## src/rtl/block_average_scaler.sv

```systemverilog
// Sequential block-averaging downscaler: fetches 2^s x 2^s source blocks over a
// one-cycle-latency read port and streams the block means with valid/ready.
module block_average_scaler #(
  parameter int IMG_WIDTH  = 160,
  parameter int IMG_HEIGHT = 120,
  parameter int PIXEL_W    = 8,
  parameter int ADDR_W     = 15,
  parameter int MAX_SHIFT  = 2,
  parameter int ROUND      = 0
) (
  input  logic               clk,
  input  logic               reset_n,
  input  logic               start,
  input  logic [1:0]         shift,
  output logic               mem_ren,
  output logic [ADDR_W-1:0]  mem_raddr,
  input  logic [PIXEL_W-1:0] mem_rdata,
  output logic               out_valid,
  input  logic               out_ready,
  output logic [PIXEL_W-1:0] out_pixel,
  output logic [9:0]         out_x,
  output logic [9:0]         out_y,
  output logic               busy,
  output logic               done
);
  localparam int AW = PIXEL_W + 2*MAX_SHIFT + 1;
  localparam int CW = 2*MAX_SHIFT + 1;

  typedef enum logic [2:0] {IDLE, FETCH, DRAIN, OUT, DONE} state_t;

  state_t        state;
  logic [1:0]    s;
  logic [CW-1:0] cnt;
  logic [9:0]    bx, by;
  logic [AW-1:0] acc;
  logic          pend;

  logic [1:0]    s_clamp;
  logic [AW-1:0] acc_in, rnd, mean;
  logic [CW-1:0] last_k;
  logic [9:0]    bx_last, by_last, nbx, nby;
  logic          blk_last;

  // Address of the k-th pixel (row-major) inside block (x,y) at block edge 2^sh.
  function automatic logic [ADDR_W-1:0] blk_addr(input logic [9:0] x, input logic [9:0] y,
                                                 input logic [CW-1:0] k, input logic [1:0] sh);
    logic [31:0] kk, row, col;
    kk  = 32'(k);
    col = (32'(x) << sh) + (kk & ((32'd1 << sh) - 32'd1));
    row = (32'(y) << sh) + (kk >> sh);
    return ADDR_W'(row * 32'(IMG_WIDTH) + col);
  endfunction

  always_comb begin
    s_clamp  = (32'(shift) > MAX_SHIFT) ? 2'(MAX_SHIFT) : shift;
    // pend marks that last cycle issued a read, so mem_rdata belongs to this block
    acc_in   = acc + (pend ? AW'(mem_rdata) : '0);
    rnd      = '0;
    if (ROUND != 0 && s != 2'd0) rnd = AW'(1) << (2*s - 1);
    mean     = (acc_in + rnd) >> (2*s);
    last_k   = CW'((1 << (2*s)) - 1);
    bx_last  = 10'((IMG_WIDTH >> s) - 1);
    by_last  = 10'((IMG_HEIGHT >> s) - 1);
    blk_last = (bx == bx_last) && (by == by_last);
    nbx      = (bx == bx_last) ? 10'd0 : bx + 10'd1;
    nby      = (bx == bx_last) ? by + 10'd1 : by;
  end

  always_ff @(posedge clk) begin
    if (!reset_n) begin
      state     <= IDLE;
      s         <= '0;
      cnt       <= '0;
      bx        <= '0;
      by        <= '0;
      acc       <= '0;
      pend      <= 1'b0;
      mem_ren   <= 1'b0;
      mem_raddr <= '0;
      out_valid <= 1'b0;
      out_pixel <= '0;
      out_x     <= '0;
      out_y     <= '0;
      busy      <= 1'b0;
      done      <= 1'b0;
    end else begin
      pend <= mem_ren;
      case (state)
        IDLE: if (start) begin
          s         <= s_clamp;
          bx        <= '0;
          by        <= '0;
          cnt       <= '0;
          acc       <= '0;
          mem_ren   <= 1'b1;
          mem_raddr <= '0;
          busy      <= 1'b1;
          state     <= FETCH;
        end
        FETCH: begin
          acc <= acc_in;
          if (cnt == last_k) begin
            mem_ren <= 1'b0;
            state   <= DRAIN;
          end else begin
            cnt       <= cnt + 1'b1;
            mem_raddr <= blk_addr(bx, by, cnt + 1'b1, s);
          end
        end
        DRAIN: begin
          acc       <= acc_in;
          out_pixel <= mean[PIXEL_W-1:0];
          out_x     <= bx;
          out_y     <= by;
          out_valid <= 1'b1;
          state     <= OUT;
        end
        OUT: if (out_ready) begin
          out_valid <= 1'b0;
          acc       <= '0;
          bx        <= nbx;
          by        <= nby;
          cnt       <= '0;
          if (blk_last) begin
            done  <= 1'b1;
            state <= DONE;
          end else begin
            mem_ren   <= 1'b1;
            mem_raddr <= blk_addr(nbx, nby, '0, s);
            state     <= FETCH;
          end
        end
        DONE: begin
          done  <= 1'b0;
          busy  <= 1'b0;
          state <= IDLE;
        end
        default: state <= IDLE;
      endcase
    end
  end
endmodule
```

## config.mk

```make
export PLATFORM = ihp-sg13g2
export DESIGN_NAME = block_average_scaler
export DESIGN_NICKNAME = d
export VERILOG_FILES = /design/src/rtl/block_average_scaler.sv
export SDC_FILE = /design/constraint.sdc
export NUM_CORES = 1
export LEC_CHECK = 0
export ABC_AREA = 0
export BUFFER_PORTS_ARGS = -buffer_cell sg13g2_buf_2
export CAP_MARGIN = 20
export CORE_MARGIN = 20
export CORE_UTILIZATION = 45
export DETAILED_ROUTE_END_ITERATION = 7
export PLACE_DENSITY = 0.73
export SYNTH_ARGS = -nofsm -noshare
export SYNTH_HDL_FRONTEND = slang
export SYNTH_SLANG_ARGS = --single-unit
```

## constraint.sdc

```tcl
create_clock -name clk -period 3.7 [get_ports clk]
set_clock_uncertainty 0.1 [all_clocks]
set_input_delay 0.74 -clock clk [delete_from_list [all_inputs] [get_ports clk]]
set_output_delay 0.74 -clock clk [all_outputs]
set_load 0.005 [all_outputs]
```

==> impl_metrics.ini, run 1 <==
[detailed_routing]
drc = 0
first_pass_iters = 5
drtAntennaViolNets = 0
vias = 10404
vias_per_cell = 6.65
drt_iter0_drc = 834
routed_wl_um = 40000
wl_per_cell_um = 25.6

[finish]
fill_cells = 2367
diodes = 0
final_cell_area_sq_mm = 0.0191
layout.nets = 1575
instances_no_fill = 1564
syn_to_final_growth_pct = 8.49
drive_gt1_share_pct = 7.10

[grt]
grt_max_degree = 17
track_usage_pct = 9.12
grt-ovfl-total = 0
antenna_found_initial = 0
grt_pass1_vias = 9876
grt_pass1_wl_um = 62800

[timing]
timing.fmax_mhz = 288
finalSetupViolCount = 0
setup_tns_ps = 0
whs_ps = 188
drv_fanout = 1
period_minus_slack_ps = 3470
tightestPinTransition_ps = 482
final_max_slew_viol_count = 0
rsz0062_at_grt = no
hold_viol = 0
finalCritPeriodShare_pct = 93.8
relSlewSlack_pct = 80.8

[floorplan]
taps = 0
die_area_sq_mm = 0.0565
initial_utilization_pct = 46.3
die_x_um = 238
die_h_um = 238
pin_count = 61
core_sq_mm = 0.0380
rows = 51

[synth]
synth-seq-cells = 91
ys.flop_type = dfrbpq_1
synth_area_sq_mm = 0.0176
synth_comb_area_leader = simple AND/OR/NAND/NOR gates
synth.distinct_cells = 41
synth_area_per_cell_sq_um = 12.5
synth-simple-area-share_pct = 30.2
synth_mux_area_share_pct = 4.96
synth_compound_area_share_pct = 23.2
yosysSeqAreaShare_pct = 25.3
synth-xor-area-share_pct = 6.51
yosysWarnings = 1
synth_cells = 1409

[placed_design]
globalplace.congestion = 0.533
dp_cells = 1534
place_area_sq_mm = 0.0183
dpl.hpwl_um = 32400
portBuffers = 60

[power_and_ir_drop]
ir_worst_vdd_mv = 3.31
power.density_mw_per_mm2 = 165
p_leak_nw = 1240
power_mw = 3.16

[cts]
insertion_delay_ps = 300
numCtsBuffers = 17
cts_tree = done
htreeDepth = 4
clkSinkCount = 91
clk_path_buf_depth = 2
cts-root-buf = buf_8
path_clk_slew_ps = 30
post_cts_resized = 0

[worst_setup_path]
cp_top_family = compound AO/OA/AOI/OAI gates
cp.buffers_inverters = 4
cp-start-kind = flip-flop
crit_slowest_cell = dfrbpq_1
critical_path_class = flip-flop to flip-flop
crit_path_end_kind = flip-flop
cp_max_fo = 8
slowest_delay_ps = 260
critPathRequiredTime_ps = 3790
path_cells = buf_2, buf_1, nand2b_1, a22oi_1, nand3_1, a21o_1, a221oi_1, buf_1, buf_1, o21ai_1, a21o_1, a21oi_1, xor2_1, a221oi_1, nor4_2, or2_1, a21oi_2, or3_1, a221oi_1, o21ai_1
cp.arrival_ps = 3560

[run_status]
violations = max-fanout violations
run_status = complete, but fails checks

[run]
drv_cap = 0

[hold_path]
hold_path.class = flip-flop to flip-flop
==> cell families (layout without fill, tap and decap cells) <==
logic type / count (synthesis) / after routing
muxes: 47 / 47
other: 1 / 91
xor gates and xnor gates: 79 / 79
DFF: 91 / 91
AOI/OAI and AO/OA: 399 / 399
buffers and inverters: 195 / 260
and+or+nand+nor: 597 / 597
==> per-layer routing <==
metal	part of all wire [%]	up-vias	wire length [um]	GRT usage, %
Metal1	-	5175	-	-
Metal4	6.5	6	2580	0.282
Metal3	43	424	17200	14.1
Metal2	50	4799	20100	23.1
Metal5	0.20	-	79	0
==> registers in the layout, indices dropped and copies added, names as in the netlist <==
signal / count
done: 1
pend: 1
by: 10
out_x: 10
busy: 1
mem_raddr: 15
cnt: 5
out_valid: 1
out_y: 10
state: 3
s: 2
mem_ren: 1
acc: 13
out_pixel: 8
bx: 10
==> metrics by stage <==
step                      setup slack (ps)  util [%]
final                                  231      50.2
after global routing                  14.7      50.2
after CTS                             77.3      50.1
after detailed placement              97.9      48.0
after global placement                 288      48.0
after floorplan                        881         -
==> cells in the final DEF, fill, tap and decap left out, types with 5 or more instances in the layout <==
cell type	synthesis	final
inv_1	39	44
buf_16	2	16
a22oi_1	56	56
nand4_1	14	14
nand2b_1	32	32
xnor2_1	56	56
nor4_1	7	7
nor4_2	5	5
a21o_1	43	43
mux2_1	46	46
nand3b_1	18	18
a21oi_1	144	144
buf_2	40	67
nand2_1	132	132
and4_1	6	6
or4_1	13	13
or3_1	13	13
nand3_1	33	33
and2_1	37	37
xor2_1	23	23
a21oi_2	7	7
o21ai_1	117	117
nor3_1	60	60
a221oi_1	30	30
nor2b_1	17	17
buf_1	95	132
and3_1	17	17
nor2_1	159	159
or2_1	21	21
dfrbpq_1	91	91
tiehi	1	91
==> worst paths after layout <==
| path | startpoint | cells after the start | slack, ps | end |
|---|---|---|---|---|
| worst max-delay path | s[0] | 20 | 230 | mem_raddr[14] |
| worst min-delay path | busy | 2 | 190 | busy |
| worst max register to register | s[0] | 20 | 230 | mem_raddr[14] |
| worst min register to register | busy | 2 | 190 | busy |
==> report_power, final <==
| group | switching [mW] | internal (mW) |
|---|---|---|
| logic | 0.453 | 0.266 |
| clock network | 0.308 | 0.652 |
| registers | 0.0337 | 1.44 |
==> synthesized netlist by cell type, types with 18 or more instances <==
cell type | instances | area [sq um]
nor2_1 | 159 | 1150
a21oi_1 | 144 | 1310
nand2_1 | 132 | 958
o21ai_1 | 117 | 1060
buf_1 | 95 | 689
dfrbpq_1 | 91 | 4460
nor3_1 | 60 | 544
a22oi_1 | 56 | 608
xnor2_1 | 56 | 813
mux2_1 | 46 | 835
a21o_1 | 43 | 546
buf_2 | 40 | 363
inv_1 | 39 | 212
and2_1 | 37 | 336
nand3_1 | 33 | 299
nand2b_1 | 32 | 290
a221oi_1 | 30 | 435
xor2_1 | 23 | 334
or2_1 | 21 | 191
nand3b_1 | 18 | 229
==> cell type report <==
class                   instances  area (sq um)  area share [%]
clock buffers                  17           749            3.92
clock inverters                 5          27.2           0.142
inverters                      39           212            1.11
multi-input cells            1122         11400            59.8
flip-flops and latches         91          4460            23.3
tie cells                      91           660            3.46
repair buffers                199          1570            8.20
==> tightest hold or removal path, cell delays in order (launching register included) <==
cell,delay (ps)
dfrbpq_1,180
a21oi_1,50
nor2_1,30
==> timing repair <==
item                                    CTS  global route
hold endpoints to repair                  0             0
endpoints found under the setup margin    0             4
setup buffers                             0             8
hold buffers                              0             0
Power figures use the tool's default switching activity.
==> run 2, diff against run 1 <==
--- a/config.mk
+++ b/config.mk
@@ -5,13 +5,13 @@
 export SDC_FILE = /design/constraint.sdc
 export NUM_CORES = 1
 export LEC_CHECK = 0
-export ABC_AREA = 0
+export ABC_AREA = 1
 export BUFFER_PORTS_ARGS = -buffer_cell sg13g2_buf_2
 export CAP_MARGIN = 20
 export CORE_MARGIN = 20
 export CORE_UTILIZATION = 45
 export DETAILED_ROUTE_END_ITERATION = 7
-export PLACE_DENSITY = 0.73
+export PLACE_DENSITY = 0.74
 export SYNTH_ARGS = -nofsm -noshare
 export SYNTH_HDL_FRONTEND = slang
 export SYNTH_SLANG_ARGS = --single-unit
==> run 2 against run 1 <==
  * Critical endpoint unchanged
  * Critical path type unchanged
  * Clock power is 0.5% higher
  * The flow still finishes with violations (max-fanout violations)
  * Sequential share of layout area is 4.8 points higher
  * Largest power group unchanged
  * Flip-flop and latch count did not move
  * Core utilization is 2.7 points higher
  * Global-route usage down 0.50 points
  * Fmax rose by 5.4%
  * Critical path depth increased by 8
  * Count of clock-buffer cells in the layout did not move
==> impl_metrics.ini, run 2 <==
[placed_design]
place_ws_ps = 474
globalplace.congestion = 0.543
portBuffers = 60
dpl.hpwl_um = 25400

[run]
drv_cap = 0

[detailed_routing]
drt_iter0_drc = 414
drtAntennaViolNets = 0
first_pass_iters = 4
wl_per_cell_um = 22.5
drc = 0
vias = 7865
vias_per_cell = 5.80
routed_wl_um = 30500

[power_and_ir_drop]
pwr-share-comb_pct = 32.7
p_sw_share_pct = 31.4
power.density_mw_per_mm2 = 250
p_leak_nw = 936
clkPwrFrac_pct = 24.4
power_frac_seq_pct = 42.9
p_sw_mw = 1.24
ir_worst_vdd_mv = 5.35
internal-power_mw = 2.72

[finish]
drive_gt1_share_pct = 12.2
syn_to_final_growth_pct = 13.4
largest_reg_flops = 15
layout.nets = 1368
final_common_cell = nand2_1
top_register = mem_raddr
largest_registers = mem_raddr x15, acc x13
final_cell_mix = 250 x nand2_1, 125 x a21oi_1, 112 x inv_1
diodes = 0

[synth]
synth.most_common_cell = nand2_1
yosys.area.top_type = dfrbpq_1
yosysWarnings = 1
synth_cells = 1178
yosysSeqAreaShare_pct = 31.9
synth-seq-cells = 91
synth_area_per_cell_sq_um = 11.8
synthTopCellsByArea = dfrbpq_1 32%, nand2_1 13%, a21oi_1 8.1%, o21ai_1 6.7%, nand3_1 5.9%
yosys-top-cells-count = 250 x nand2_1, 125 x a21oi_1, 107 x inv_1
synth_top_area_share_pct = 31.9
synth.distinct_cells = 36
ys.flop_type = dfrbpq_1
synth_area_sq_mm = 0.0140

[timing]
period_minus_slack_ps = 3290
rsz0062_at_grt = no
relSlewSlack_pct = 87.1
setup_tns_ps = 0
drv_fanout = 1
finalSetupViolCount = 0
hold_viol = 0
finalCritPeriodShare_pct = 89.0
tightestPinTransition_ps = 323
timing.fmax_mhz = 304
setup_ws_ps = 407
final_max_slew_viol_count = 0

[worst_setup_path]
cp_common_cell = nand2_2
cp-start-kind = flip-flop
cp_max_fo = 7
crit_path_end_kind = flip-flop
critical_path_class = flip-flop to flip-flop
cp.buffers_inverters = 2
slowest_delay_ps = 270
crit_slowest_cell = dfrbpq_1
cp_top_family = simple AND/OR/NAND/NOR gates
cp.arrival_ps = 3370
critPathRequiredTime_ps = 3780

[floorplan]
rows = 45
pin_count = 61
initial_utilization_pct = 46.7
die_h_um = 216
die_x_um = 216
taps = 0
die_area_sq_mm = 0.0467
core_sq_mm = 0.0299

[cts]
numCtsBuffers = 17
insertion_delay_ps = 300
path_clk_slew_ps = 30
cts_setup_buffers = 0
clk_path_buf_depth = 2
clkSinkCount = 91
post_cts_resized = 0
cts-root-buf = buf_8
cts_tree = done
cts_hold_buf = 0
htreeDepth = 4

[run_status]
violations = max-fanout violations
run_status = complete, but fails checks

[grt]
grt-ovfl-total = 0
grt_pass1_vias = 7700
grt_pass1_wl_um = 48300
track_usage_pct = 8.62
grt_max_degree = 17
antenna_found_initial = 0

[hold_path]
hold_path.class = flip-flop to flip-flop
[run 2: kinds of logic after synthesis]
family	share of synthesized area, %
buffers and inverters	9.01
muxes	0.130
AOI/OAI and AO/OA	18.5
other	0.0520
DFF	31.9
xor gates and xnor gates	5.51
and+or+nand+nor	34.8
[run 2: worst reg2reg max path: cells and delay by family (launching register included)]
family	cells	stage delay (ps)
AOI/OAI and AO/OA	2	230
DFF	1	270
and+or+nand+nor	24	2300
buffers and inverters	2	270
[run 2: final timing paths]
check | startpoint | endpoint | slack [ps] | cells after the start
hold reg to reg | mem_ren | pend | 200 | 2
setup reg to reg | s[0] | mem_raddr[14] | 410 | 28
hold / removal | mem_ren | pend | 200 | 2
setup / recovery | s[0] | mem_raddr[14] | 410 | 28
[run 2: per-layer routing]
layer,GRT usage (%),vias up,wire [um]
Metal5,0,-,0
Metal1,-,4171,-
Metal4,0.215,0,1440
Metal3,14.6,226,14400
Metal2,20.3,3468,14600
[run 2: power groups by stage]
stage	Sequential, mW	Combinational [mW]	Clock (mW)
6_report	1.70	1.30	0.966
5_1_grt	1.72	1.44	1.02
4_1_cts	1.70	1.29	0.983
3_5_place_dp	1.71	1.28	0
3_3_place_gp	1.71	1.26	0
2_1_floorplan	1.69	0.893	0
[run 2: stage by stage]
stage | cell area [sq um] | power [mW] | hold slack, ps | std cells | util [%]
after global routing | 15800 | 4.18 | 226 | 1357 | 53.0
after CTS | 15800 | 3.98 | 207 | 1357 | 53.0
after detailed placement | 15000 | 3.00 | 196 | 1335 | 50.4
final | 15800 | 3.96 | 200 | 1357 | 53.0
after floorplan | 14600 | 2.58 | 164 | 1268 | -
after global placement | 15000 | 2.97 | 195 | 1335 | 50.4
[run 2: cell type report]
type                    count  area, sq um
inverters                 115          662
multi-input cells         911         8230
flip-flops and latches     91         4460
clock inverters             5         27.2
repair buffers            127         1030
clock buffers              17          749
fillers                  1826        14100
tie cells                  91          660
==> run 3, diff against run 2 <==
--- a/config.mk
+++ b/config.mk
@@ -11,6 +11,7 @@
 export CORE_MARGIN = 20
 export CORE_UTILIZATION = 45
 export DETAILED_ROUTE_END_ITERATION = 7
+export GPL_TIMING_DRIVEN = 0
 export PLACE_DENSITY = 0.74
 export SYNTH_ARGS = -nofsm -noshare
 export SYNTH_HDL_FRONTEND = slang
==> run 3 against run 2 <==
  * The flow still finishes with violations (max-fanout violations)
  * Largest power group unchanged
  * Critical endpoint is now mem_raddr[0]
  * Flip-flop and latch count stayed put
  * Register-to-register slack worse by 120 ps
  * Clock power is 0.9% higher
==> impl_metrics.ini, run 3 (synthesis gave the netlist of run 2 again) <==
[run_status]
run_status = complete, but fails checks
violations = max-fanout violations

[detailed_routing]
routed_wl_um = 36000
first_pass_iters = 5
drc = 0
wl_metal3_um = 17200
metal4_length_um = 2510
drt_iter0_drc = 526
vias = 8361
vias_per_cell = 5.97
drtAntennaViolNets = 0
wl_metal2_um = 16000
wl_per_cell_um = 25.7

[worst_setup_path]
critical_path_class = flip-flop to flip-flop
cp_top_family = buffers and inverters
critPathRequiredTime_ps = 3780
cp_max_fo = 8
cp.buffers_inverters = 14
cp.arrival_ps = 3480
path_cells = buf_16, buf_16, buf_1, buf_1, buf_1, buf_1, buf_4, buf_1, buf_1, buf_1, o21ai_1, a22oi_1, nand4_1, buf_2, nor2_1, nand2_1, nand2_2, inv_1, buf_1, buf_1, o21ai_1, a21oi_1
cp_common_cell = buf_1
crit_slowest_cell = dfrbpq_1
cp-start-kind = flip-flop
slowest_delay_ps = 210
crit_path_end_kind = flip-flop

[cts]
clk_path_buf_depth = 2
path_clk_slew_ps = 30
cts_tree = done
insertion_delay_ps = 320
htreeDepth = 4
numCtsBuffers = 17
clkSinkCount = 91
cts-root-buf = buf_8
cts_hold_buf = 0

[floorplan]
die_area_sq_mm = 0.0467
pin_count = 61
initial_utilization_pct = 46.7
die_h_um = 216
taps = 0
core_sq_mm = 0.0299
die_x_um = 216
rows = 45

[timing]
rsz0062_at_grt = no
drv_fanout = 1
timing.fmax_mhz = 293
whs_ps = 183
finalSetupViolCount = 0
tightestPinTransition_ps = 325
relSlewSlack_pct = 87.0
finalCritPeriodShare_pct = 92.1
hold_viol = 0
period_minus_slack_ps = 3410
final_max_slew_viol_count = 0
setup_tns_ps = 0

[finish]
largest_registers = mem_raddr x15, acc x13
drive_gt1_share_pct = 12.8
diodes = 0
largest_reg_flops = 15
syn_to_final_growth_pct = 16.8
top_register = mem_raddr
final_cell_mix = 249 x nand2_1, 125 x a21oi_1, 112 x inv_1
instances_no_fill = 1401
fin_util_pct = 54.6
final_common_cell = nand2_1
layout.nets = 1412

[placed_design]
dpl.hpwl_um = 29600
globalplace.congestion = 0.531
portBuffers = 59
dp_cells = 1377

[grt]
grt_pass1_wl_um = 54500
grt_pass1_vias = 8172
grt-ovfl-total = 0
track_usage_pct = 10.1
antenna_found_initial = 0
grt_max_degree = 17

[power_and_ir_drop]
power.density_mw_per_mm2 = 253
p_sw_mw = 1.35
ir_worst_vdd_mv = 11.0
p_leak_nw = 921
p_sw_share_pct = 32.7
power_mw = 4.13
internal-power_mw = 2.77
pwr-share-comb_pct = 35.4
power_frac_seq_pct = 40.9
clkPwrFrac_pct = 23.6

[hold_path]
hold_path.class = flip-flop to flip-flop

[run]
drv_cap = 0
run 3: cell count changes in the layout (fill, tap and decap cells not counted), sizes merged:
| cell | change |
|---|---|
| buf | +44 |
run 3: path summary, 6_finish.rpt:
kind | from | endpoint | slack (ps) | cells after the start
max | s[0] | mem_raddr[0] | 290 | 22
min | mem_ren | pend | 180 | 2
max reg2reg | s[0] | mem_raddr[0] | 290 | 22
min reg2reg | mem_ren | pend | 180 | 2
run 3: what timing repair did:
action,in CTS,in global routing
endpoints found under the setup margin,0,11
setup buffers,0,2
gates resized for setup,0,2
run 3: worst register-to-register path, delay by kind of cell (launching register included):
family | cells | stage delay [ps]
and+or+nand+nor | 4 | 520
buffers and inverters | 14 | 2050
AOI/OAI and AO/OA | 4 | 390
DFF | 1 | 210
run 3: cell type report:
cell class                      instances  area, sq um
Inverter                              115          662
Sequential cell                        91         4460
Clock buffer                           17          749
Fill cell                            1774        13600
Buffer                                 60          595
Multi-Input combinational cell        911         8240
Clock inverter                          5         27.2
Tie cell                               91          660
Timing Repair Buffer                  111          916
run 3: power by group through the flow:
stage	logic, mW	clock network (mW)	registers (mW)
floorplan	0.893	0	1.69
global placement	1.32	0	1.70
detailed placement	1.43	0	1.70
CTS	1.45	0.983	1.69
global route	1.61	1.02	1.70
finish	1.46	0.975	1.69
run 3: routing by layer:
layer	GRT usage, %	share of wire (%)	vias to the layer above
Metal1	-	-	4264
Metal2	22.7	44	3728
Metal4	0.560	7.0	28
Metal5	0.125	0.72	-
Metal3	17.7	48	341
run 3: per-stage QoR:
| step | instance area [sq um] | setup WS [ps] |
|---|---|---|
| after floorplan | 14600 | 1150 |
| after global placement | 15100 | 687 |
| after detailed placement | 15500 | 197 |
| after CTS | 16300 | 160 |
| after global routing | 16300 | 52.1 |
| final | 16300 | 292 |
